The PDK used here is IHP SG13G2 with a modified .lib file: the timing, capacitance and power values were changed, while the .lef, .gds and wire RC files are unchanged. All results below are for the modified .lib, and differ from what the original PDK gives.

--- config.mk ---
export PLATFORM = ihp-sg13g2
export DESIGN_NAME = gshare_index_unit_flat
export DESIGN_NICKNAME = d
export VERILOG_FILES = /design/src/rtl/gshare_index_unit_if.sv /design/src/rtl/gshare_index_unit.sv /design/src/flat_wrapper.sv
export SDC_FILE = /design/constraint.sdc
export NUM_CORES = 1
export LEC_CHECK = 0
export ABC_CLOCK_PERIOD_IN_PS = 2000
export BUFFER_PORTS_ARGS = -buffer_cell sg13g2_buf_2
export CORE_ASPECT_RATIO = 0.5
export CORE_UTILIZATION = 57
export CTS_CLUSTER_DIAMETER = 60
export CTS_CLUSTER_SIZE = 7
export DETAILED_ROUTE_END_ITERATION = 7
export LIB_FILES = /design/modified/sg13g2_stdcell_typ_1p20V_25C.lib
export PLACE_DENSITY = 0.82
export SETUP_SLACK_MARGIN = 0.4
export SYNTH_ARGS = -nofsm -noshare
export SYNTH_HDL_FRONTEND = slang
export SYNTH_SLANG_ARGS = --single-unit
--- constraint.sdc ---
create_clock -name clk -period 2 [get_ports clk]
set_clock_uncertainty 0.2 [all_clocks]
set_input_delay 0.3 -clock clk [delete_from_list [all_inputs] [get_ports clk]]
set_output_delay 0.3 -clock clk [all_outputs]
set_load 0.005 [all_outputs]
--- src/rtl/gshare_index_unit_if.sv ---
// rtl/gshare_index_unit_if.sv - fetch/resolve bundle for the gshare index unit
//
// Purpose: groups the fetch-side lookup and resolve-side update signals.
// Ports (signals):
//   fetch_valid, fetch_is_branch, fetch_pc, pred_taken   fetch side, into unit
//   addr, full                                           fetch side, from unit
//   resolve_valid, resolve_taken, resolve_mispredict     resolve side, into unit
//   past, taken2, upd_valid, resolve_err                 update side, from unit
// Modports: master drives the unit (fetch/resolve logic), slave is the unit.
interface gshare_index_unit_if #(
  parameter int HIST_W = 12
);
  logic              fetch_valid;
  logic              fetch_is_branch;
  logic [31:0]       fetch_pc;
  logic              pred_taken;
  logic [HIST_W-1:0] addr;
  logic              full;
  logic              resolve_valid;
  logic              resolve_taken;
  logic              resolve_mispredict;
  logic [HIST_W-1:0] past;
  logic              taken2;
  logic              upd_valid;
  logic              resolve_err;

  modport master (
    output fetch_valid, fetch_is_branch, fetch_pc, pred_taken,
    output resolve_valid, resolve_taken, resolve_mispredict,
    input  addr, full, past, taken2, upd_valid, resolve_err
  );

  modport slave (
    input  fetch_valid, fetch_is_branch, fetch_pc, pred_taken,
    input  resolve_valid, resolve_taken, resolve_mispredict,
    output addr, full, past, taken2, upd_valid, resolve_err
  );
endinterface

--- src/rtl/gshare_index_unit.sv ---
// rtl/gshare_index_unit.sv - gshare index generator with in-flight branch queue
//
// Purpose: forms the pattern-table index as PC XOR speculative global history,
// remembers the index of every in-flight conditional branch, and hands it back
// with the real outcome when that branch resolves. A mispredict rebuilds the
// speculative history from the architectural one and drops all younger entries.
// Ports:
//   clk   in  clock, all state on rising edge
//   rst   in  synchronous active-high reset
//   bus   slave modport of gshare_index_unit_if (fetch, resolve, update signals)
module gshare_index_unit #(
  parameter int HIST_W = 12,
  parameter int DEPTH  = 4
) (
  input logic             clk,
  input logic             rst,
  gshare_index_unit_if.slave bus
);
  localparam int PTR_W = $clog2(DEPTH);
  localparam logic [PTR_W:0]   FULL_CNT = (PTR_W+1)'(DEPTH);
  localparam logic [PTR_W-1:0] PTR_ONE  = PTR_W'(1);
  localparam logic [PTR_W:0]   CNT_ONE  = (PTR_W+1)'(1);

  logic [HIST_W-1:0] r_spec_ghr;
  logic [HIST_W-1:0] r_arch_ghr;
  logic [PTR_W-1:0]  r_head;
  logic [PTR_W-1:0]  r_tail;
  logic [PTR_W:0]    r_count;
  logic [HIST_W-1:0] r_queue [DEPTH];
  logic [HIST_W-1:0] r_past;
  logic              r_taken2;
  logic              r_upd_valid;
  logic              r_resolve_err;

  logic [HIST_W-1:0] w_addr;
  logic              w_full;
  logic              w_pop;
  logic              w_flush;
  logic              w_push;
  logic [PTR_W:0]    w_count_nxt;
  logic              w_unused_bits;

  assign w_addr = bus.fetch_pc[HIST_W+1:2] ^ r_spec_ghr;
  assign w_full = (r_count == FULL_CNT);

  // A pop frees a slot on the same edge, so a push alongside a resolve is
  // accepted even when full. A mispredict squashes the same-cycle push.
  assign w_pop   = bus.resolve_valid & (r_count != '0);
  assign w_flush = w_pop & bus.resolve_mispredict;
  assign w_push  = bus.fetch_valid & bus.fetch_is_branch & (~w_full | w_pop) & ~w_flush;

  always_comb begin
    w_count_nxt = r_count;
    if (w_flush) begin
      w_count_nxt = '0;
    end else if (w_push && !w_pop) begin
      w_count_nxt = r_count + CNT_ONE;
    end else if (w_pop && !w_push) begin
      w_count_nxt = r_count - CNT_ONE;
    end
  end

  always_ff @(posedge clk) begin
    if (rst) begin
      r_spec_ghr    <= '0;
      r_arch_ghr    <= '0;
      r_head        <= '0;
      r_tail        <= '0;
      r_count       <= '0;
      r_past        <= '0;
      r_taken2      <= 1'b0;
      r_upd_valid   <= 1'b0;
      r_resolve_err <= 1'b0;
    end else begin
      r_count     <= w_count_nxt;
      r_upd_valid <= w_pop;
      if (w_push) begin
        r_tail <= r_tail + PTR_ONE;
      end
      if (w_flush) begin
        // Tail is untouched because the same-cycle push was squashed.
        r_head <= r_tail;
      end else if (w_pop) begin
        r_head <= r_head + PTR_ONE;
      end
      if (w_pop) begin
        r_past     <= r_queue[r_head];
        r_taken2   <= bus.resolve_taken;
        r_arch_ghr <= {r_arch_ghr[HIST_W-2:0], bus.resolve_taken};
      end
      if (w_flush) begin
        r_spec_ghr <= {r_arch_ghr[HIST_W-2:0], bus.resolve_taken};
      end else if (w_push) begin
        r_spec_ghr <= {r_spec_ghr[HIST_W-2:0], bus.pred_taken};
      end
      if (bus.resolve_valid && (r_count == '0)) begin
        r_resolve_err <= 1'b1;
      end
    end
  end

  // Queue storage needs no reset: count/pointers define which slots are live.
  always_ff @(posedge clk) begin
    if (!rst && w_push) begin
      r_queue[r_tail] <= w_addr;
    end
  end

  assign w_unused_bits = ^{bus.fetch_pc[31:HIST_W+2], bus.fetch_pc[1:0], r_arch_ghr[HIST_W-1]};

  assign bus.addr        = w_addr;
  assign bus.full        = w_full;
  assign bus.past        = r_past;
  assign bus.taken2      = r_taken2;
  assign bus.upd_valid   = r_upd_valid;
  assign bus.resolve_err = r_resolve_err;
endmodule

--- src/flat_wrapper.sv ---
// flat-port wrapper written by rule: the top's interface ports become plain ports
module gshare_index_unit_flat 
#(
  parameter int HIST_W = 12,
  parameter int DEPTH  = 4
)
  (clk, rst, bus_fetch_valid, bus_fetch_is_branch, bus_fetch_pc, bus_pred_taken, bus_resolve_valid, bus_resolve_taken, bus_resolve_mispredict, bus_addr, bus_full, bus_past, bus_taken2, bus_upd_valid, bus_resolve_err);
  gshare_index_unit_if #(.HIST_W(HIST_W)) bus_i ();
  input logic clk;
  input logic rst;
  input wire logic [$bits(bus_i.fetch_valid)-1:0] bus_fetch_valid;
  input wire logic [$bits(bus_i.fetch_is_branch)-1:0] bus_fetch_is_branch;
  input wire logic [$bits(bus_i.fetch_pc)-1:0] bus_fetch_pc;
  input wire logic [$bits(bus_i.pred_taken)-1:0] bus_pred_taken;
  input wire logic [$bits(bus_i.resolve_valid)-1:0] bus_resolve_valid;
  input wire logic [$bits(bus_i.resolve_taken)-1:0] bus_resolve_taken;
  input wire logic [$bits(bus_i.resolve_mispredict)-1:0] bus_resolve_mispredict;
  output wire logic [$bits(bus_i.addr)-1:0] bus_addr;
  output wire logic [$bits(bus_i.full)-1:0] bus_full;
  output wire logic [$bits(bus_i.past)-1:0] bus_past;
  output wire logic [$bits(bus_i.taken2)-1:0] bus_taken2;
  output wire logic [$bits(bus_i.upd_valid)-1:0] bus_upd_valid;
  output wire logic [$bits(bus_i.resolve_err)-1:0] bus_resolve_err;
  assign bus_i.fetch_valid = bus_fetch_valid;
  assign bus_i.fetch_is_branch = bus_fetch_is_branch;
  assign bus_i.fetch_pc = bus_fetch_pc;
  assign bus_i.pred_taken = bus_pred_taken;
  assign bus_i.resolve_valid = bus_resolve_valid;
  assign bus_i.resolve_taken = bus_resolve_taken;
  assign bus_i.resolve_mispredict = bus_resolve_mispredict;
  assign bus_addr = bus_i.addr;
  assign bus_full = bus_i.full;
  assign bus_past = bus_i.past;
  assign bus_taken2 = bus_i.taken2;
  assign bus_upd_valid = bus_i.upd_valid;
  assign bus_resolve_err = bus_i.resolve_err;
  gshare_index_unit #(.HIST_W(HIST_W), .DEPTH(DEPTH)) u_core (.clk(clk), .rst(rst), .bus(bus_i));
endmodule
--- ihp-sg13g2_excerpts/config.mk ---
# Some lines of ihp-sg13g2/config.mk
# The design's config.mk overrides what is set with ?=.
export DONT_USE_CELLS += \
sg13g2_lgcp_1 \
sg13g2_sighold \
sg13g2_slgcp_1 \
sg13g2_dfrbp_2
export IO_PLACER_V ?= Metal2
export IO_PLACER_H ?= Metal3
export CORE_MARGIN ?= 17.5
export PLACE_DENSITY ?= 0.65
export MIN_ROUTING_LAYER    ?= Metal2
export MAX_ROUTING_LAYER    ?= Metal5
--- ihp-sg13g2_excerpts/tech.lef ---
# Some lines of ihp-sg13g2/lef/sg13g2_tech.lef
LAYER Metal2
  TYPE ROUTING ;
  DIRECTION VERTICAL ;
  PITCH 0.48 ;
  WIDTH 0.20 ;
END Metal2
LAYER Metal3
  TYPE ROUTING ;
  DIRECTION HORIZONTAL ;
  PITCH 0.42 ;
  WIDTH 0.20 ;
END Metal3
LAYER Metal4
  TYPE ROUTING ;
  DIRECTION VERTICAL ;
  PITCH 0.48 ;
  WIDTH 0.20 ;
END Metal4
LAYER Metal5
  TYPE ROUTING ;
  DIRECTION HORIZONTAL ;
  PITCH 0.42 ;
  WIDTH 0.20 ;
END Metal5
# Some lines of ihp-sg13g2/lef/sg13g2_stdcell.lef
SITE CoreSite
  CLASS CORE ;
  SIZE 0.48 BY 3.78 ;
END CoreSite
--- ihp-sg13g2_excerpts/setRC.tcl ---
# Some lines of ihp-sg13g2/setRC.tcl
# kohm/um and pF/um, for estimates until the routed wires are extracted.
set_layer_rc -layer Metal2 -resistance 2.53519E-03 -capacitance 1.69121E-04
set_layer_rc -layer Metal3 -resistance 1.54329E-03 -capacitance 1.82832E-04
set_layer_rc -layer Metal4 -resistance 6.31424E-04 -capacitance 1.66454E-04
set_layer_rc -layer Metal5 -resistance 6.84051E-04 -capacitance 8.57431E-05
set_wire_rc -signal -resistance 2.07259E-03 -capacitance 1.73072E-04
set_wire_rc -clock -resistance 2.48603E-03 -capacitance 1.44812E-04
--- ihp-sg13g2_excerpts/modified/cells.lib ---
/* modified .lib (not the original values) */
/* An excerpt, not the whole library; the values are the modified ones that the flow read. It holds,
   for a selection of cell families, the type with the most instances after synthesis (run 1). Some
   cells of the worst setup path after synthesis (run 1) are included. Some of that path's arcs have
   their delay table, with only the index points near the path's slews and loads. Of an arc's
   conditions, only those that set its delay on the path are kept. The other tables are samples, cut
   to their first index points. Other cells, attributes and tables are omitted. */
/* /design/modified/sg13g2_stdcell_typ_1p20V_25C.lib (modified) */
library (sg13g2_stdcell_typ_1p20V_25C) {
  delay_model : table_lookup;
  capacitive_load_unit (1,pf);
  leakage_power_unit : "1pW";
  time_unit : "1ns";
  voltage_unit : "1V";
  nom_voltage : 1.2;
  power_lut_template (POWER_7x7ds1) {
    variable_1 : input_transition_time;
    variable_2 : total_output_net_capacitance;
  }
  lu_table_template (TIMING_DELAY_7x7ds1) {
    variable_1 : input_net_transition;
    variable_2 : total_output_net_capacitance;
  }
  power_lut_template (passive_POWER_7x1ds1) {
    variable_1 : input_transition_time;
  }
  cell (sg13g2_a21oi_1) {
    area : 9.072;
    cell_leakage_power : 93.8711;
    pin (Y) {
      direction : "output";
      function : "!((A1*A2)+B1)";
      internal_power () {
        related_pin : "B1";
        rise_power (POWER_7x7ds1) {
          index_1 ("0.0186, 0.0966");
          index_2 ("0.001, 0.0234, 0.039");
          values ( \
            "0.00171973, 0.00206285, 0.0020312", \
            "0.00167415, 0.00187201, 0.00190884" \
          );
        }
      }
    }
    pin (A1) {
      direction : "input";
      capacitance : 0.0022303;
      rise_capacitance : 0.00220958;
      fall_capacitance : 0.00225102;
    }
    pin (A2) {
      direction : "input";
      capacitance : 0.00225662;
      rise_capacitance : 0.00229091;
      fall_capacitance : 0.00222234;
    }
    pin (B1) {
      direction : "input";
      capacitance : 0.00212993;
      rise_capacitance : 0.00218211;
      fall_capacitance : 0.00207776;
    }
  }
  cell (sg13g2_a221oi_1) {
    area : 14.5152;
    pin (Y) {
      direction : "output";
      function : "!((A1*A2)+(B1*B2)+C1)";
      timing () {
        related_pin : "A1";
        timing_sense : negative_unate;
        timing_type : combinational;
        when : "(A2 * B1 * !B2 * !C1)";
        cell_rise (TIMING_DELAY_7x7ds1) {
          index_1 ("0.0186, 0.0966");
          index_2 ("0.001, 0.0234");
          values ( \
            "0.124944, 0.3596", \
            "0.15811, 0.395226" \
          );
        }
      }
    }
    pin (A1) {
      direction : "input";
      capacitance : 0.00219525;
      rise_capacitance : 0.00217652;
      fall_capacitance : 0.00221397;
    }
    pin (A2) {
      direction : "input";
      capacitance : 0.00222183;
      rise_capacitance : 0.00225756;
      fall_capacitance : 0.0021861;
    }
    pin (B1) {
      direction : "input";
      capacitance : 0.00216415;
      rise_capacitance : 0.002158;
      fall_capacitance : 0.00217031;
    }
    pin (B2) {
      direction : "input";
      capacitance : 0.00223524;
      rise_capacitance : 0.00228308;
      fall_capacitance : 0.0021874;
    }
    pin (C1) {
      direction : "input";
      capacitance : 0.00211337;
      rise_capacitance : 0.00217069;
      fall_capacitance : 0.00205604;
    }
  }
  cell (sg13g2_and2_1) {
    area : 9.072;
    cell_leakage_power : 122.473;
    pin (X) {
      direction : "output";
      function : "(A*B)";
      timing () {
        related_pin : "A";
        timing_sense : positive_unate;
        timing_type : combinational;
        cell_rise (TIMING_DELAY_7x7ds1) {
          index_1 ("0.0186, 0.0966");
          index_2 ("0.001, 0.0234, 0.039");
          values ( \
            "0.0895016, 0.182361, 0.24136", \
            "0.132958, 0.227131, 0.286027" \
          );
        }
      }
    }
    pin (A) {
      direction : "input";
      capacitance : 0.00261884;
      rise_capacitance : 0.0026207;
      fall_capacitance : 0.00261696;
    }
    pin (B) {
      direction : "input";
      capacitance : 0.0026122;
      rise_capacitance : 0.00266718;
      fall_capacitance : 0.00255722;
    }
  }
  cell (sg13g2_buf_1) {
    area : 7.2576;
    cell_leakage_power : 101.492;
    pin (X) {
      direction : "output";
      function : "A";
    }
    pin (A) {
      direction : "input";
      capacitance : 0.00203705;
      rise_capacitance : 0.00206346;
      fall_capacitance : 0.00201065;
    }
  }
  cell (sg13g2_buf_2) {
    area : 9.072;
    pin (X) {
      direction : "output";
      function : "A";
      timing () {
        related_pin : "A";
        timing_sense : positive_unate;
        timing_type : combinational;
        cell_rise (TIMING_DELAY_7x7ds1) {
          index_1 ("0.0186, 0.0966, 0.174");
          index_2 ("0.001, 0.0468, 0.078");
          values ( \
            "0.0577503, 0.129988, 0.175066", \
            "0.0963137, 0.169665, 0.214693", \
            "0.121265, 0.196142, 0.241239" \
          );
        }
      }
    }
    pin (A) {
      direction : "input";
      capacitance : 0.00235733;
      rise_capacitance : 0.0023967;
      fall_capacitance : 0.00231797;
    }
  }
  cell (sg13g2_dfrbpq_1) {
    area : 48.9888;
    cell_leakage_power : 255.258;
    pin (Q) {
      direction : "output";
      function : "IQ";
      timing () {
        related_pin : "CLK";
        timing_sense : non_unate;
        timing_type : rising_edge;
        cell_fall (TIMING_DELAY_7x7ds1) {
          index_1 ("0.0186, 0.0966");
          index_2 ("0.001, 0.0234");
          values ( \
            "0.228342, 0.309495", \
            "0.284003, 0.365342" \
          );
        }
      }
    }
    pin (CLK) {
      direction : "input";
      capacitance : 0.00213265;
      rise_capacitance : 0.0022864;
      fall_capacitance : 0.00195328;
      internal_power () {
        rise_power (passive_POWER_7x1ds1) {
          index_1 ("0.0186, 0.0966");
          values ( \
            "0.00784323, 0.00756895" \
          );
        }
      }
    }
    pin (D) {
      direction : "input";
      capacitance : 0.00109311;
      rise_capacitance : 0.00108534;
      fall_capacitance : 0.00110088;
    }
    pin (RESET_B) {
      direction : "input";
      capacitance : 0.00391673;
      rise_capacitance : 0.00392437;
      fall_capacitance : 0.00391035;
    }
    ff (IQ,IQN) {
      clear : "RESET_B'";
      clocked_on : "CLK";
      next_state : "D";
    }
  }
  cell (sg13g2_inv_1) {
    area : 5.4432;
    cell_leakage_power : 52.9227;
    pin (Y) {
      direction : "output";
      function : "!(A)";
      timing () {
        related_pin : "A";
        timing_sense : negative_unate;
        timing_type : combinational;
        cell_rise (TIMING_DELAY_7x7ds1) {
          index_1 ("0.0186, 0.0966, 0.174");
          index_2 ("0.001, 0.0234, 0.039");
          values ( \
            "0.0226212, 0.0933866, 0.140951", \
            "0.0438167, 0.140117, 0.189576", \
            "0.0544052, 0.177133, 0.232361" \
          );
        }
      }
    }
    pin (A) {
      direction : "input";
      capacitance : 0.00295347;
      rise_capacitance : 0.00300678;
      fall_capacitance : 0.00290018;
    }
  }
  cell (sg13g2_mux2_1) {
    area : 18.144;
    cell_leakage_power : 155.194;
    pin (X) {
      direction : "output";
      function : "(!S*A0)+(S*A1)";
      timing () {
        related_pin : "S";
        timing_sense : negative_unate;
        timing_type : combinational;
        when : "(A0 * !A1)";
        cell_rise (TIMING_DELAY_7x7ds1) {
          index_1 ("0.0186, 0.0966, 0.174");
          index_2 ("0.001, 0.0234");
          values ( \
            "0.114406, 0.182956", \
            "0.147374, 0.216027", \
            "0.167877, 0.236504" \
          );
        }
      }
      internal_power () {
        related_pin : "S";
        rise_power (POWER_7x7ds1) {
          index_1 ("0.0186, 0.0966");
          index_2 ("0.001, 0.0234, 0.039");
          values ( \
            "0.0125259, 0.0130512, 0.0130891", \
            "0.0123999, 0.0128985, 0.0129791" \
          );
        }
      }
    }
    pin (A0) {
      direction : "input";
      capacitance : 0.00241908;
      rise_capacitance : 0.00245602;
      fall_capacitance : 0.00238213;
    }
    pin (A1) {
      direction : "input";
      capacitance : 0.00250961;
      rise_capacitance : 0.0025464;
      fall_capacitance : 0.00247282;
    }
    pin (S) {
      direction : "input";
      capacitance : 0.00439377;
      rise_capacitance : 0.00443403;
      fall_capacitance : 0.00435351;
    }
  }
  cell (sg13g2_nand2_1) {
    area : 7.2576;
    cell_leakage_power : 82.8705;
    pin (Y) {
      direction : "output";
      function : "!(A*B)";
    }
    pin (A) {
      direction : "input";
      capacitance : 0.00317452;
      rise_capacitance : 0.0032204;
      fall_capacitance : 0.00312864;
    }
    pin (B) {
      direction : "input";
      capacitance : 0.00327593;
      rise_capacitance : 0.00340563;
      fall_capacitance : 0.00314622;
    }
  }
  cell (sg13g2_nand4_1) {
    area : 10.8864;
    pin (Y) {
      direction : "output";
      function : "!(A*B*C*D)";
      timing () {
        related_pin : "D";
        timing_sense : negative_unate;
        timing_type : combinational;
        cell_fall (TIMING_DELAY_7x7ds1) {
          index_1 ("0.0186, 0.0966");
          index_2 ("0.001, 0.0234");
          values ( \
            "0.107014, 0.336548", \
            "0.140344, 0.374081" \
          );
        }
      }
    }
    pin (A) {
      direction : "input";
      capacitance : 0.00315813;
      rise_capacitance : 0.00319272;
      fall_capacitance : 0.00312354;
    }
    pin (B) {
      direction : "input";
      capacitance : 0.00331137;
      rise_capacitance : 0.00341768;
      fall_capacitance : 0.00320506;
    }
    pin (C) {
      direction : "input";
      capacitance : 0.00333198;
      rise_capacitance : 0.00345226;
      fall_capacitance : 0.00321169;
    }
    pin (D) {
      direction : "input";
      capacitance : 0.00329927;
      rise_capacitance : 0.0034334;
      fall_capacitance : 0.00316516;
    }
  }
  cell (sg13g2_nor2_1) {
    area : 7.2576;
    cell_leakage_power : 63.8511;
    pin (Y) {
      direction : "output";
      function : "!(A+B)";
      timing () {
        related_pin : "A";
        timing_sense : negative_unate;
        timing_type : combinational;
        cell_rise (TIMING_DELAY_7x7ds1) {
          index_1 ("0.0186, 0.0966");
          index_2 ("0.001, 0.0234, 0.039");
          values ( \
            "0.0327194, 0.134875, 0.204903", \
            "0.0511763, 0.159151, 0.229414" \
          );
        }
      }
    }
    pin (A) {
      direction : "input";
      capacitance : 0.00249336;
      rise_capacitance : 0.00246999;
      fall_capacitance : 0.00251673;
    }
    pin (B) {
      direction : "input";
      capacitance : 0.00239363;
      rise_capacitance : 0.00245407;
      fall_capacitance : 0.00233318;
    }
  }
  cell (sg13g2_o21ai_1) {
    area : 9.072;
    cell_leakage_power : 68.3856;
    pin (Y) {
      direction : "output";
      function : "!((A1+A2)*B1)";
      timing () {
        related_pin : "A1";
        timing_sense : negative_unate;
        timing_type : combinational;
        cell_rise (TIMING_DELAY_7x7ds1) {
          index_1 ("0.0186, 0.0966");
          index_2 ("0.001, 0.0234");
          values ( \
            "0.0581521, 0.194555", \
            "0.082953, 0.222748" \
          );
        }
      }
    }
    pin (A1) {
      direction : "input";
      capacitance : 0.00286582;
      rise_capacitance : 0.00294455;
      fall_capacitance : 0.00278708;
    }
    pin (A2) {
      direction : "input";
      capacitance : 0.00283951;
      rise_capacitance : 0.00299841;
      fall_capacitance : 0.00268061;
    }
    pin (B1) {
      direction : "input";
      capacitance : 0.00272819;
      rise_capacitance : 0.00280468;
      fall_capacitance : 0.00265169;
    }
  }
  cell (sg13g2_or3_1) {
    area : 12.7008;
    cell_leakage_power : 95.0999;
    pin (X) {
      direction : "output";
      function : "(A+B+C)";
      timing () {
        related_pin : "A";
        timing_sense : positive_unate;
        timing_type : combinational;
        cell_fall (TIMING_DELAY_7x7ds1) {
          index_1 ("0.0966, 0.174, 0.3294");
          index_2 ("0.001, 0.0234");
          values ( \
            "0.209565, 0.307944", \
            "0.234263, 0.334193", \
            "0.270675, 0.374828" \
          );
        }
      }
    }
    pin (A) {
      direction : "input";
      capacitance : 0.00272394;
      rise_capacitance : 0.00273505;
      fall_capacitance : 0.00271284;
    }
    pin (B) {
      direction : "input";
      capacitance : 0.00265401;
      rise_capacitance : 0.0026926;
      fall_capacitance : 0.00261542;
    }
    pin (C) {
      direction : "input";
      capacitance : 0.00252323;
      rise_capacitance : 0.00262436;
      fall_capacitance : 0.00242212;
    }
  }
  cell (sg13g2_tiehi) {
    area : 7.2576;
    cell_leakage_power : 49.3562;
    pin (L_HI) {
      direction : "output";
      function : "1";
    }
  }
  cell (sg13g2_xor2_1) {
    area : 14.5152;
    cell_leakage_power : 162.639;
    pin (X) {
      direction : "output";
      function : "(A^B)";
      timing () {
        related_pin : "A";
        timing_sense : non_unate;
        timing_type : combinational;
        cell_rise (TIMING_DELAY_7x7ds1) {
          index_1 ("0.0186, 0.0966, 0.174");
          index_2 ("0.001, 0.0234, 0.039");
          values ( \
            "0.0645988, 0.209734, 0.309136", \
            "0.0960736, 0.246144, 0.34587", \
            "0.115335, 0.276793, 0.377354" \
          );
        }
      }
    }
    pin (A) {
      direction : "input";
      capacitance : 0.0042515;
      rise_capacitance : 0.0043021;
      fall_capacitance : 0.00420089;
    }
    pin (B) {
      direction : "input";
      capacitance : 0.00380035;
      rise_capacitance : 0.00386041;
      fall_capacitance : 0.00374029;
    }
  }
}
The following results are with the modified .lib, not the original.
# Word-level counts from Yosys, hierarchy flattened
# Memory sizes are Yosys's and may differ from the RTL's. A register that Yosys moved wholly into a read port is not among the register bits.
# Index checks and enable logic that the tools add are counted.
totals:
  register_bits: 33
  ram_bits: 48
  input_bits: 40
  output_inout_bits: 28
  elab_cells: 44
  memories: 1
classes:
  add_sub_neg: 4
  eq_ne: 1
  n_mux: 8
  n_bitwise: 9
  n_reduce_logical: 13
mem_list:
  columns: ["memory", "depth", "word_bits", "rd", "rd_ports_with_merged_regs", "write_ports", "line_no", "text"]
  rows:
  - ["u_core.r_queue", 4, 12, 1, 1, 1, "gshare_index_unit.sv:29", "logic [HIST_W-1:0] r_queue [DEPTH];"]
ops:
  columns: ["operator", "n"]
  rows:
  - ["12-bit two-way mux", 2]
  - ["12-bit XOR", 1]
  - ["3-bit two-way mux", 2]
  - ["2-bit nonzero test", 3]
  - ["1-bit AND", 5]
  - ["2-bit by 1-bit adder with 2-bit output (second input constant)", 2]
  - ["1-bit logical AND", 4]
  - ["2-bit two-way mux", 2]
  - ["3-bit by 1-bit adder with 3-bit output (second input constant)", 1]
  - ["3-bit == test (second input constant)", 1]
  - ["1-bit logical NOT", 3]
  - ["3-bit logical NOT", 1]
  - ["3-bit nonzero test", 1]
  - ["3-bit by 1-bit subtractor with 3-bit output (second input constant)", 1]
  - ["1-bit two-way mux", 2]
  - ["1-bit NOT", 2]
  - ["2-bit OR reduction", 1]
  - ["1-bit bitwise OR", 1]

# Logic depth before layout (Yosys ltp)
# Gate-level depths: netlist (run 1).
logic_depth:
  depth_word: 9
  depth_mapped: 7
  depth_no_buf: 4

# Worst setup path after synthesis (run 1)
# No wires, ideal clock.
synth_timing:
  kind: "flip-flop to flip-flop"
  start: "register u_core.r_count[0]"
  end: "memory u_core.r_queue[3][10]"
  setup_ps: 174
  t_arrival_ps: 1373
  t_required_ps: 1626
  setup_slack_ps: 253
  path_stages_with_launch: 7
  path_buffers: 2
  synth_period_minus_slack_ps: 1747
  path_cell_list: "dfrbpq_1 -> or3_1 -> a221oi_1 -> buf_2 -> nand4_1 -> buf_4 -> mux2_1"
synth_via:
  elab_chain_cells: 8
  word_cells_on_any_way: 12
  classes_between: "1 x eq/ne; 2 x mux; 7 x bitwise; 2 x reduce/logical"
synth_lines:
  columns: ["element", "line_no", "text"]
  rows:
  - ["from (decl)", "gshare_index_unit.sv:28", "logic [PTR_W:0] r_count;"]
  - ["from (signal assigned)", "gshare_index_unit.sv:75", "r_count <= w_count_nxt;"]
  - ["3-bit nonzero test / 3-bit == test (equally long branches)", "gshare_index_unit.sv:48, gshare_index_unit.sv:44", null]
  - ["1-bit AND / 1-bit NOT (equally long branches)", "gshare_index_unit.sv:48, gshare_index_unit.sv:50", null]
  - ["1-bit bitwise OR / 1-bit AND (equally long branches)", "gshare_index_unit.sv:50, gshare_index_unit.sv:49", null]
  - ["1-bit AND / 1-bit NOT (equally long branches)", "gshare_index_unit.sv:50", "assign w_push = bus.fetch_valid & bus.fetch_is_branch & (~w_full | w_pop) & ~w_flush;"]
  - ["1-bit AND (*)", "gshare_index_unit.sv:50", null]
  - ["1-bit logical AND (*)", "gshare_index_unit.sv:104", "if (!rst && w_push) begin"]
  - ["1-bit two-way mux (*)", "gshare_index_unit.sv:104", null]
  - ["1-bit two-way mux (not written as such) (*)", "gshare_index_unit.sv:105", "r_queue[r_tail] <= w_addr;"]
  - ["to (decl)", "gshare_index_unit.sv:29", null]
# Mark *: on every way between the ends. The rest lies on a longest branch, timed or not.

# Final worst setup path (run 1)
layout_timing:
  start: "register u_core.r_count[0]"
  end: "memory u_core.r_queue[0][5]"
# The elaborated chain is that of the path after synthesis.

# Use of the excerpt's cells after synthesis (run 1)
synth_cells_by_type:
  columns: ["lib_cell", "n", "area_um2"]
  rows:
  - ["dfrbpq_1", 92, 4507.0]
  - ["mux2_1", 60, 1088.6]
  - ["nand2_1", 51, 370.1]
  - ["a21oi_1", 41, 372.0]
  - ["o21ai_1", 20, 181.4]
  - ["buf_1", 20, 145.2]
  - ["inv_1", 16, 87.1]
  - ["xor2_1", 12, 174.2]
  - ["nor2_1", 9, 65.3]
  - ["and2_1", 7, 63.5]
  - ["a221oi_1", 3, 43.5]
  - ["buf_2", 3, 27.2]
  - ["or3_1", 1, 12.7]
  - ["nand4_1", 1, 10.9]
  - ["tiehi", 1, 7.3]
  - ["types not in the excerpt (14)", 35, 707.5]
  - ["total", 372, 7863.5]

# Worst setup path after synthesis (run 1), arc by arc
# No wires, ideal clock.
synth_launch:
  kind: "flip-flop to flip-flop"
  launch_clock_arrival_ns: 0.0000
synth_arcs:
  columns: ["lib_cell", "arc", "edges", "in_slew_ns", "fanout", "load_pF", "arc_delay_ns", "out_arrival_ns"]
  rows:
  - ["dfrbpq_1", "CLK to Q", "rise to fall", 0.0000, 8, 0.0194, 0.2817, 0.2817]
  - ["or3_1", "A to X", "fall to fall", 0.0996, 4, 0.0110, 0.2547, 0.5364]
  - ["a221oi_1", "A1 to Y", "fall to rise", 0.0772, 1, 0.0024, 0.1646, 0.7010]
  - ["buf_2", "A to X", "rise to rise", 0.1185, 6, 0.0199, 0.1338, 0.8348]
  - ["nand4_1", "D to Y", "rise to fall", 0.0565, 3, 0.0119, 0.2359, 1.0707]
  - ["buf_4", "A to X", "fall to fall", 0.2219, 10, 0.0435, 0.1720, 1.2427]
  - ["mux2_1", "S to X", "fall to rise", 0.0556, 1, 0.0011, 0.1303, 1.3730]
synth_path_end:
  t_arrival_ns: 1.3730
  t_required_ns: 1.6261
  setup_slack_ns: 0.2530

The following results are with the modified .lib, not the original.
==> impl_metrics.toml, run 1 <==
[min_path]
hold_class = "in -> reg"
hold_start = "bus_resolve_taken"
min_to = "u_core.r_arch_ghr[0]"
hold_depth = 3

[setup_path]
cp.required_ns = 1.91
critPathKind = "reg -> reg"
critPathArrivalTime_ns = 1.65
setup.worst_path.end_class = "register"
rr_endpoint = "u_core.r_queue[0][5]"
r2r_start = "u_core.r_count[0]"
r2r_setup_slack_ns = 0.26
cp-start-kind = "register"
reg2regPathDepth = 7
worstPathMaxFanout = 7

[route]
drt_iter0_markers = 241
viasPerCell = 5.37
postRouteAntennaNets = 0
vias = 3113
wl_per_cell_um = 23.3
wl_um = 13500
drc = 0
first_pass_iters = 4

[sta]
drv_fanout = 1
slew_headroom_pct = 81.1
hold_viol_final = 0
fmax_mhz = 574
finalSetupViolations = 0
worst_slew_pin_slew_ns = 0.473
fin_hold_ws_ns = 0.0298
period_needed_ns = 1.74
final-max-slew-violation-count = 0
post-route-period-util_pct = 87.0
grt_setup_unrepaired = "yes"
fin_setup_tns_ns = 0

[yosys]
post-synth-top-area-cell = "dfrbpq_1"
yosysWarnings = 1
synth.avg_cell_area_um2 = 21.1
yosysUniqueCellTypes = 29
seq_area_frac_synth_pct = 57.3
ys_seq_elements = 92
yosys-top-cells-area = "dfrbpq_1 57%, mux2_1 14%, mux4_1 5.8%"
synthCells = 372
syn_area_um2 = 7860
synthDominantCellAreaShare_pct = 57.3

[final_layout]
area_delta_synth_final_pct = 30.8
drive_gt1_share_pct = 17.2
final_util_pct = 78.3
n_antenna_cell = 0
final_common_cell = "tiehi"
nets = 607
mostFrequentLayoutCells = "92 x tiehi, 91 x dfrbpq_1, 65 x buf_2"

[power_and_ir_drop]
p_seq_share_pct = 46.5
internal_power_mw = 3.69
power_density_nw_per_um2 = 430
p_leak_nw = 207
power_frac_comb_pct = 10.3
power_switching_mw = 0.733
clkPwrFrac_pct = 43.3
swShare_pct = 16.6
ir_drop_mv = 11.7

[floorplan]
core_area_um2 = 13100
die_h_um = 118
io_pins = 68
initial_core_util_pct = 59.8
dieArea_um2 = 23700
row_count = 21
die_w_um = 201
taps = 0

[global_route]
antenna_found_initial = 0
track_usage_pct = 7.87
grt_pass1_wl_um = 21100
grt_pass1_vias = 3268
grt_start_max_net_pins = 17
gr-total-overflow = 0

[clock_tree]
numCtsBuffers = 17
clk_pin_slew_worst_paths_ns = 0.03
cts_buffer_depth = 2
clock-sinks = 92
h-tree-depth = 4
clock_latency_ns = 0.29
cts_tree = "built"
cts-root-buf = "buf_8"

[flow_run]
timing.max_cap.violations = 0

[placement]
dp_hpwl_um = 9440
gp_congestion = 0.512
numPortBuffers = 47

[run_status]
outcome = "finished with violations"
violations = "max-fanout violations"
-- per-stage QoR --
step                power, mW  std cells  cell area, um2  worst slack [ns]
floorplan                2.36        463            8540             0.292
global placement         2.47        524            9060             0.151
detailed placement       2.48        524            9060             0.127
CTS                      4.43        568           10100             0.320
global route             4.58        580           10300             0.178
finish                   4.42        580           10300             0.259
-- cell usage after synthesis --
master    number
o21ai_1       20
buf_1         20
nand3b_1       2
tiehi          1
nor2b_1        4
or2_1          1
nand3_1        2
nor2_1         9
a21oi_1       41
nor3_1         3
and4_1         1
a221oi_1       3
a21o_1         1
buf_4          2
nand4_1        1
mux4_1        12
xnor2_1        1
mux2_1        60
a22oi_1        2
nor4_1         1
nand2b_1       2
buf_2          3
dfrbpq_1      92
xor2_1        12
or3_1          1
nand2_1       51
inv_1         16
and2_1         7
and3_1         1
-- kinds of logic (layout without fill, tap and decap cells) --
kind of cell | after synthesis | after routing | share of synthesized area (%)
flip-flops | 92 | 92 | 57.3
multiplexers | 72 | 72 | 19.7
other | 1 | 92 | 0.0923
AO/OA/AOI/OAI | 67 | 67 | 8.03
AND/OR/NAND/NOR | 86 | 86 | 8.84
XOR/XNOR | 13 | 13 | 2.40
buffers and inverters | 41 | 158 | 3.67
-- critical path: stages (launching register included) --
cell      delay [ns]
dfrbpq_2        0.27
or3_1           0.21
a221oi_1        0.20
buf_2           0.16
nand3b_1        0.13
buf_2           0.14
buf_8           0.10
mux2_1          0.14
-- power groups by stage --
| stage | clock, mW | sequential [mW] | combinational, mW |
|---|---|---|---|
| final | 1.91 | 2.05 | 0.453 |
| after global routing | 2.02 | 2.07 | 0.497 |
| after CTS | 1.94 | 2.05 | 0.437 |
| after detailed placement | 0 | 2.06 | 0.419 |
| after global placement | 0 | 2.06 | 0.411 |
| after floorplan | 0 | 2.03 | 0.332 |
-- state kept, by name, indices dropped and copies added, names as in the netlist --
name	flops
u_core.r_spec_ghr	12
u_core.r_queue	48
u_core.bus.upd_valid	1
u_core.bus.past	12
u_core.r_count	3
u_core.bus.resolve_err	1
u_core.r_head	2
u_core.r_tail	2
u_core.r_arch_ghr	11
-- per-layer routing --
metal,vias up,GRT usage [%],wire length [um]
Metal5,-,0,35
Metal4,3,0,355
Metal3,61,12.3,5680
Metal2,1353,20.0,7420
Metal1,1696,-,-
-- worst max path at each step --
stage                                 startpoint  slack (ns)                    end  cells past startpoint
after floorplan                u_core.r_count[1]        0.29  u_core.r_queue[3][10]                      7
after global placement    bus_resolve_mispredict        0.15   u_core.r_queue[1][7]                      7
after detailed placement  bus_resolve_mispredict        0.13   u_core.r_queue[1][4]                      7
after CTS                      u_core.r_count[1]        0.32  u_core.r_queue[3][10]                      7
after global routing           u_core.r_count[0]        0.18   u_core.r_queue[1][4]                      7
final                          u_core.r_count[0]        0.26   u_core.r_queue[0][5]                      7
-- what timing repair did --
| action | 4_1_cts | 5_1_grt |
|---|---|---|
| gates cloned | 0 | 0 |
| hold endpoints to repair | 1 | 0 |
| hold buffers | 1 | 0 |
| setup buffers | 11 | 12 |
| pin swaps | 2 | 6 |
| endpoints found under the setup margin | 63 | 84 |
| resized for setup | 21 | 13 |
-- cell type report --
| type | instances | area, um2 |
|---|---|---|
| tie | 92 | 668 |
| sequential | 92 | 4510 |
| timing repair buffer | 110 | 1080 |
| multi-input combinational | 238 | 3080 |
| fill | 477 | 2860 |
| clock buffer | 32 | 865 |
| inverter | 16 | 87.1 |
(Power assumes the default switching activity.)
==> inputs of run 2 (changes only) <==
Settings changed: ABC_AREA from default to 1, CORE_UTILIZATION 57 to 58, CTS_CLUSTER_SIZE 7 to 8.
The following results are with the modified .lib, not the original.
==> run 2 against run 1 <==
Power rose by 23%. Sequential power up 17%. The run still ends with max-fanout violations unresolved. Critical endpoint is now u_core.r_queue[1][10]. Largest power group unchanged. Largest cell class unchanged. Synthesized area increased by 7.7%. Worst hold slack improved by 0.011 ns.
==> impl_metrics.toml, run 2 <==
[final_layout]
largest_reg_flops = 48
n_antenna_cell = 0
top_register = "u_core.r_queue"
drive_gt1_share_pct = 17.8
area_delta_synth_final_pct = 23.6
mostFrequentLayoutCells = "132 x nor2_1, 92 x dfrbpq_1, 92 x tiehi"
final_common_cell = "nor2_1"
multi_input_area_um2 = 3160
fillers = 601
stdcell_area_um2 = 10500
seqCellArea_um2 = 4510
nets = 769
final_util_pct = 73.9

[yosys]
seq_area_frac_synth_pct = 53.2
synthDominantCellAreaShare_pct = 53.2
synth.avg_cell_area_um2 = 15.6
yosysUniqueCellTypes = 24
ys_seq_elements = 92
synth_ff_type = "dfrbpq_1"
syn_area_um2 = 8470
yosysWarnings = 1
yosys-top-cells-area = "dfrbpq_1 53%, nor2_1 11%, a21oi_2 6.2%"
synth_most_common_cell = "nor2_1"
synthCells = 543
post-synth-top-area-cell = "dfrbpq_1"
netlist_top_cells_count = "132 x nor2_1, 92 x dfrbpq_1, 76 x inv_1, 51 x o21ai_1, 46 x nor3_1"

[clock_tree]
cts_tree = "built"
cts-root-buf = "buf_8"
clk_pin_slew_worst_paths_ns = 0.03
h-tree-depth = 4
clock-sinks = 92
numCtsBuffers = 17
cts_buffer_depth = 2
clock_latency_ns = 0.29

[route]
wl_metal4_um = 739
drc = 0
vias = 3896
first_pass_iters = 4
wl_metal2_um = 8390
wl_per_cell_um = 21.5
wl_metal3_um = 6610
postRouteAntennaNets = 0
viasPerCell = 5.33
drt_iter0_markers = 179
wl_um = 15700

[sta]
fmax_mhz = 636
grt_setup_unrepaired = "yes"
post-route-period-util_pct = 78.6
final-max-slew-violation-count = 0
period_needed_ns = 1.57
drv_fanout = 1
finalSetupViolations = 0
slew_headroom_pct = 88.5
hold_viol_final = 0
fin_setup_tns_ns = 0
worst_slew_pin_slew_ns = 0.289

[power_and_ir_drop]
clkPwrFrac_pct = 33.6
p_leak_nw = 243
p_seq_share_pct = 44.2
ir_drop_mv = 16.6
power_switching_mw = 1.35
internal_power_mw = 4.09
power_density_nw_per_um2 = 520
power_frac_comb_pct = 22.2
swShare_pct = 24.9

[setup_path]
critPathLaunch = "u_core.r_count[0]"
r2r_start = "u_core.r_count[0]"
r2r_setup_slack_ns = 0.43
cp-start-kind = "register"
critPathKind = "reg -> reg"
reg2regPathDepth = 10
cp.required_ns = 1.90
worstPathMaxFanout = 8
setup.worst_path.end_class = "register"
rr_endpoint = "u_core.r_queue[1][10]"
critPathArrivalTime_ns = 1.48

[placement]
numPortBuffers = 47
placed_cell_area_um2 = 9530
gp_congestion = 0.496
dp_hpwl_um = 11700

[global_route]
grt_start_max_net_pins = 17
busiest_layer = "Metal2"
track_usage_pct = 8.89
use_metal2_pct = 22.2
grt_pass1_wl_um = 24500
grtUsagemetal3_pct = 14.2
gr-total-overflow = 0
gr-usage-metal4_pct = 0.262
antenna_found_initial = 0
grt_pass1_vias = 3850

[floorplan]
taps = 0
io_pins = 68
die_h_um = 120
core_area_um2 = 14200
die_w_um = 206
dieArea_um2 = 24800
initial_core_util_pct = 59.8
row_count = 22

[run_status]
violations = "max-fanout violations"
outcome = "finished with violations"

[min_path]
hold_start = "bus_resolve_valid"
hold_depth = 3
hold_class = "in -> reg"
min_to = "u_core.bus.resolve_err"

[flow_run]
timing.max_cap.violations = 0
## run 2: metrics by stage
stage	hold slack (ns)	power (mW)	setup WS [ns]	cells
after global routing	0.0308	5.75	0.337	731
after detailed placement	0.163	3.58	0.287	695
after floorplan	0.148	3.14	0.736	634
after CTS	0.0304	5.45	0.413	721
after global placement	0.160	3.50	0.344	695
final	0.0404	5.44	0.427	731
## run 2: power groups by stage
stage,Combinational [mW],Clock [mW],Sequential [mW]
floorplan,0.771,0,2.37
global placement,1.10,0,2.40
detailed placement,1.16,0,2.41
CTS,1.19,1.86,2.40
global route,1.38,1.93,2.44
finish,1.21,1.83,2.40
## run 2: final cells by class
class                      count  share of cell area (%)
inverter                      81                    4.40
timing repair buffer         106                    8.44
clock buffer                  21                    7.51
tie                           92                    6.38
multi-input combinational    339                    30.2
sequential                    92                    43.1
## run 2: how the worst max path moves through the flow
stage	to	slack, ns	cells after the start
finish	u_core.r_queue[1][10]	0.43	10
global route	u_core.r_queue[1][10]	0.34	10
CTS	u_core.r_queue[2][11]	0.41	10
detailed placement	u_core.r_queue[2][6]	0.29	11
global placement	u_core.r_queue[2][4]	0.34	10
floorplan	u_core.r_queue[3][3]	0.74	8
## run 2: cells by family (layout without fill, tap and decap cells)
group                  Yosys count  count (layout)  share of synthesized area (%)
XOR/XNOR                        13              13                           2.23
other                            1              92                         0.0857
AND/OR/NAND/NOR                201             201                           19.1
AO/OA/AOI/OAI                  125             125                           15.8
flip-flops                      92              92                           53.2
buffers and inverters          111             208                           9.53
## run 2: what timing repair did
| item | CTS | global route |
|---|---|---|
| endpoints found under the setup margin | 13 | 28 |
| pin swaps | 3 | 3 |
| gates resized for setup | 2 | 6 |
| setup buffers | 4 | 10 |
| hold endpoints to repair | 1 | 0 |
| hold buffers | 1 | 0 |
## run 2: critical path, cell delays in order, from the launching register on
cell	delay, ns
dfrbpq_1	0.30
nor3_2	0.13
nor3_2	0.07
nor2_2	0.06
nand2_2	0.11
buf_1	0.10
nor2b_2	0.05
inv_4	0.06
buf_1	0.13
nor2_1	0.12
a21oi_2	0.06
## run 2: layer usage
| layer | vias to the layer above | part of all wire (%) |
|---|---|---|
| Metal1 | 2088 | - |
| Metal4 | 0 | 4.7 |
| Metal5 | - | 0 |
| Metal2 | 1687 | 53 |
| Metal3 | 121 | 42 |
==> inputs of run 3 (changes only) <==
Settings changed: ABC_CLOCK_PERIOD_IN_PS 2000 to 1300, CORE_UTILIZATION 58 to 52, PLACE_DENSITY 0.82 to 0.78.
Clock period 2 ns to 1.3 ns, I/O delays scaled along.
The following results are with the modified .lib, not the original.
==> run 3 against run 2 <==
Clock power is 66% higher. Worst setup slack worse by 0.68 ns. Critical path depth stayed put. The flow finishes with violations (max-fanout violations, negative setup slack). Global-route usage is 1.5 points higher. Die area is 8.8% higher.
==> impl_metrics.toml, run 3 (synthesized netlist as in run 2, its figures left out) <==
[run_status]
outcome = "finished with violations"
violations = "max-fanout violations, negative setup slack"

[final_layout]
largest_reg_flops = 48
n_antenna_cell = 0
drive_gt1_share_pct = 35.3
top_register = "u_core.r_queue"
seqCellArea_um2 = 4530
stdcell_area_um2 = 12700
mostFrequentLayoutCells = "107 x buf_1, 92 x tiehi, 82 x dfrbpq_1"
layoutNonFillerInstCount = 848
nets = 876
multi_input_area_um2 = 3610
final_common_cell = "buf_1"
area_delta_synth_final_pct = 49.8
fillers = 454

[setup_path]
worstPathMaxFanout = 7
setup.worst_path.end_class = "register"
critPathKind = "reg -> reg"
reg2regPathDepth = 10
cp.required_ns = 1.20
cp-start-kind = "register"
r2r_start = "u_core.r_count[0]"
rr_endpoint = "u_core.r_queue[3][1]"
r2r_setup_slack_ns = -0.26
critPathArrivalTime_ns = 1.45

[route]
wl_metal4_um = 3430
drt_iter0_markers = 532
wl_metal2_um = 12500
first_pass_iters = 5
vias = 5235
wl_metal3_um = 9520
viasPerCell = 6.17
postRouteAntennaNets = 0
wl_um = 25500
wl_per_cell_um = 30.1
drc = 0

[floorplan]
core_area_um2 = 15600
taps = 0
initial_core_util_pct = 54.1
die_w_um = 215
io_pins = 68
row_count = 23
die_h_um = 125
dieArea_um2 = 27000

[clock_tree]
h-tree-depth = 4
cts_tree = "built"
clock-sinks = 92
cts_buffer_depth = 2
clk_pin_slew_worst_paths_ns = 0.03
clock_latency_ns = 0.30
cts-root-buf = "buf_8"
numCtsBuffers = 17

[sta]
grt_setup_unrepaired = "yes"
worst_slew_pin_slew_ns = 0.246
fmax_mhz = 643
fin_hold_ws_ns = 0.0676
post-route-period-util_pct = 120
finalSetupViolations = 89
final-max-slew-violation-count = 0
layout_setup_ws_ns = -0.256
hold_viol_final = 0
drv_fanout = 1
period_needed_ns = 1.56
slew_headroom_pct = 90.2

[placement]
gp_congestion = 0.466
dp.cells = 726
place_ws_ns = -0.0480
placed_cell_area_um2 = 9980
dp_hpwl_um = 12000
numPortBuffers = 47

[min_path]
min_to = "u_core.r_spec_ghr[9]"
hold_start = "rst"
hold_depth = 3
hold_class = "in -> reg"

[global_route]
gr-total-overflow = 0
grt_pass1_wl_um = 31800
antenna_found_initial = 0
track_usage_pct = 10.4
grt_pass1_vias = 4667
grt_start_max_net_pins = 17

[power_and_ir_drop]
ir_drop_mv = 12.1
power_density_nw_per_um2 = 814
power_mw = 10.3
p_leak_nw = 265

[flow_run]
timing.max_cap.violations = 0
[run 3: cell types whose count changed in the layout (fill, tap and decap cells not counted), sizes merged]
cell and change:
dlygate4sd3 +3, buf +114
[run 3: how the worst max path moves through the flow]
| stage | startpoint | to | slack (ns) | cells past startpoint |
|---|---|---|---|---|
| after global routing | u_core.r_count[0] | u_core.r_queue[3][1] | -0.32 | 10 |
| final | u_core.r_count[0] | u_core.r_queue[3][1] | -0.26 | 10 |
| after floorplan | u_core.r_count[1] | u_core.r_queue[3][3] | 0.05 | 9 |
| after global placement | u_core.r_count[2] | u_core.r_queue[3][2] | -0.02 | 9 |
| after detailed placement | u_core.r_count[1] | u_core.r_queue[3][1] | -0.05 | 9 |
| after CTS | u_core.r_count[0] | u_core.r_queue[0][8] | -0.04 | 9 |
[run 3: layout make-up]
class,count,share of cell area (%)
clock buffers,31,6.76
tie cells,92,5.26
flip-flops and latches,92,35.7
inverters,81,4.06
repair buffers,213,19.8
multi-input cells,339,28.4
[run 3: timing repair]
item	in CTS	in global routing
pin swaps	52	41
hold buffers	4	0
endpoints found under the setup margin	120	120
setup buffers	63	24
gates resized for setup	145	44
endpoints found under the hold margin	3	0
[run 3: layer usage]
metal | part of all wire, % | GRT usage [%]
Metal5 | 0.098 | 0
Metal4 | 13 | 0.739
Metal3 | 37 | 15.0
Metal2 | 49 | 27.0
[run 3: worst max-delay path, stage by stage (launching register included)]
cell      delay, ns
dfrbpq_2       0.28
nor3_2         0.13
nor3_2         0.06
nor2_2         0.06
nand2_2        0.12
buf_1          0.11
nor2_2         0.10
inv_8          0.07
buf_8          0.09
nor2_2         0.06
a21oi_2        0.06
[run 3: through the flow]
step,TNS [ns],utilization [%]
CTS,-0.910,78.0
global route,-16.25,81.1
floorplan,0,-
finish,-11.80,81.1
detailed placement,-0.632,63.8
global placement,-0.266,63.8
[run 3: power by group]
group	switching [mW]	total (mW)	internal, mW
clock	0.876	3.04	2.16
sequential	0.310	3.76	3.45
combinational	1.72	3.52	1.80
total	2.91	10.3	7.41
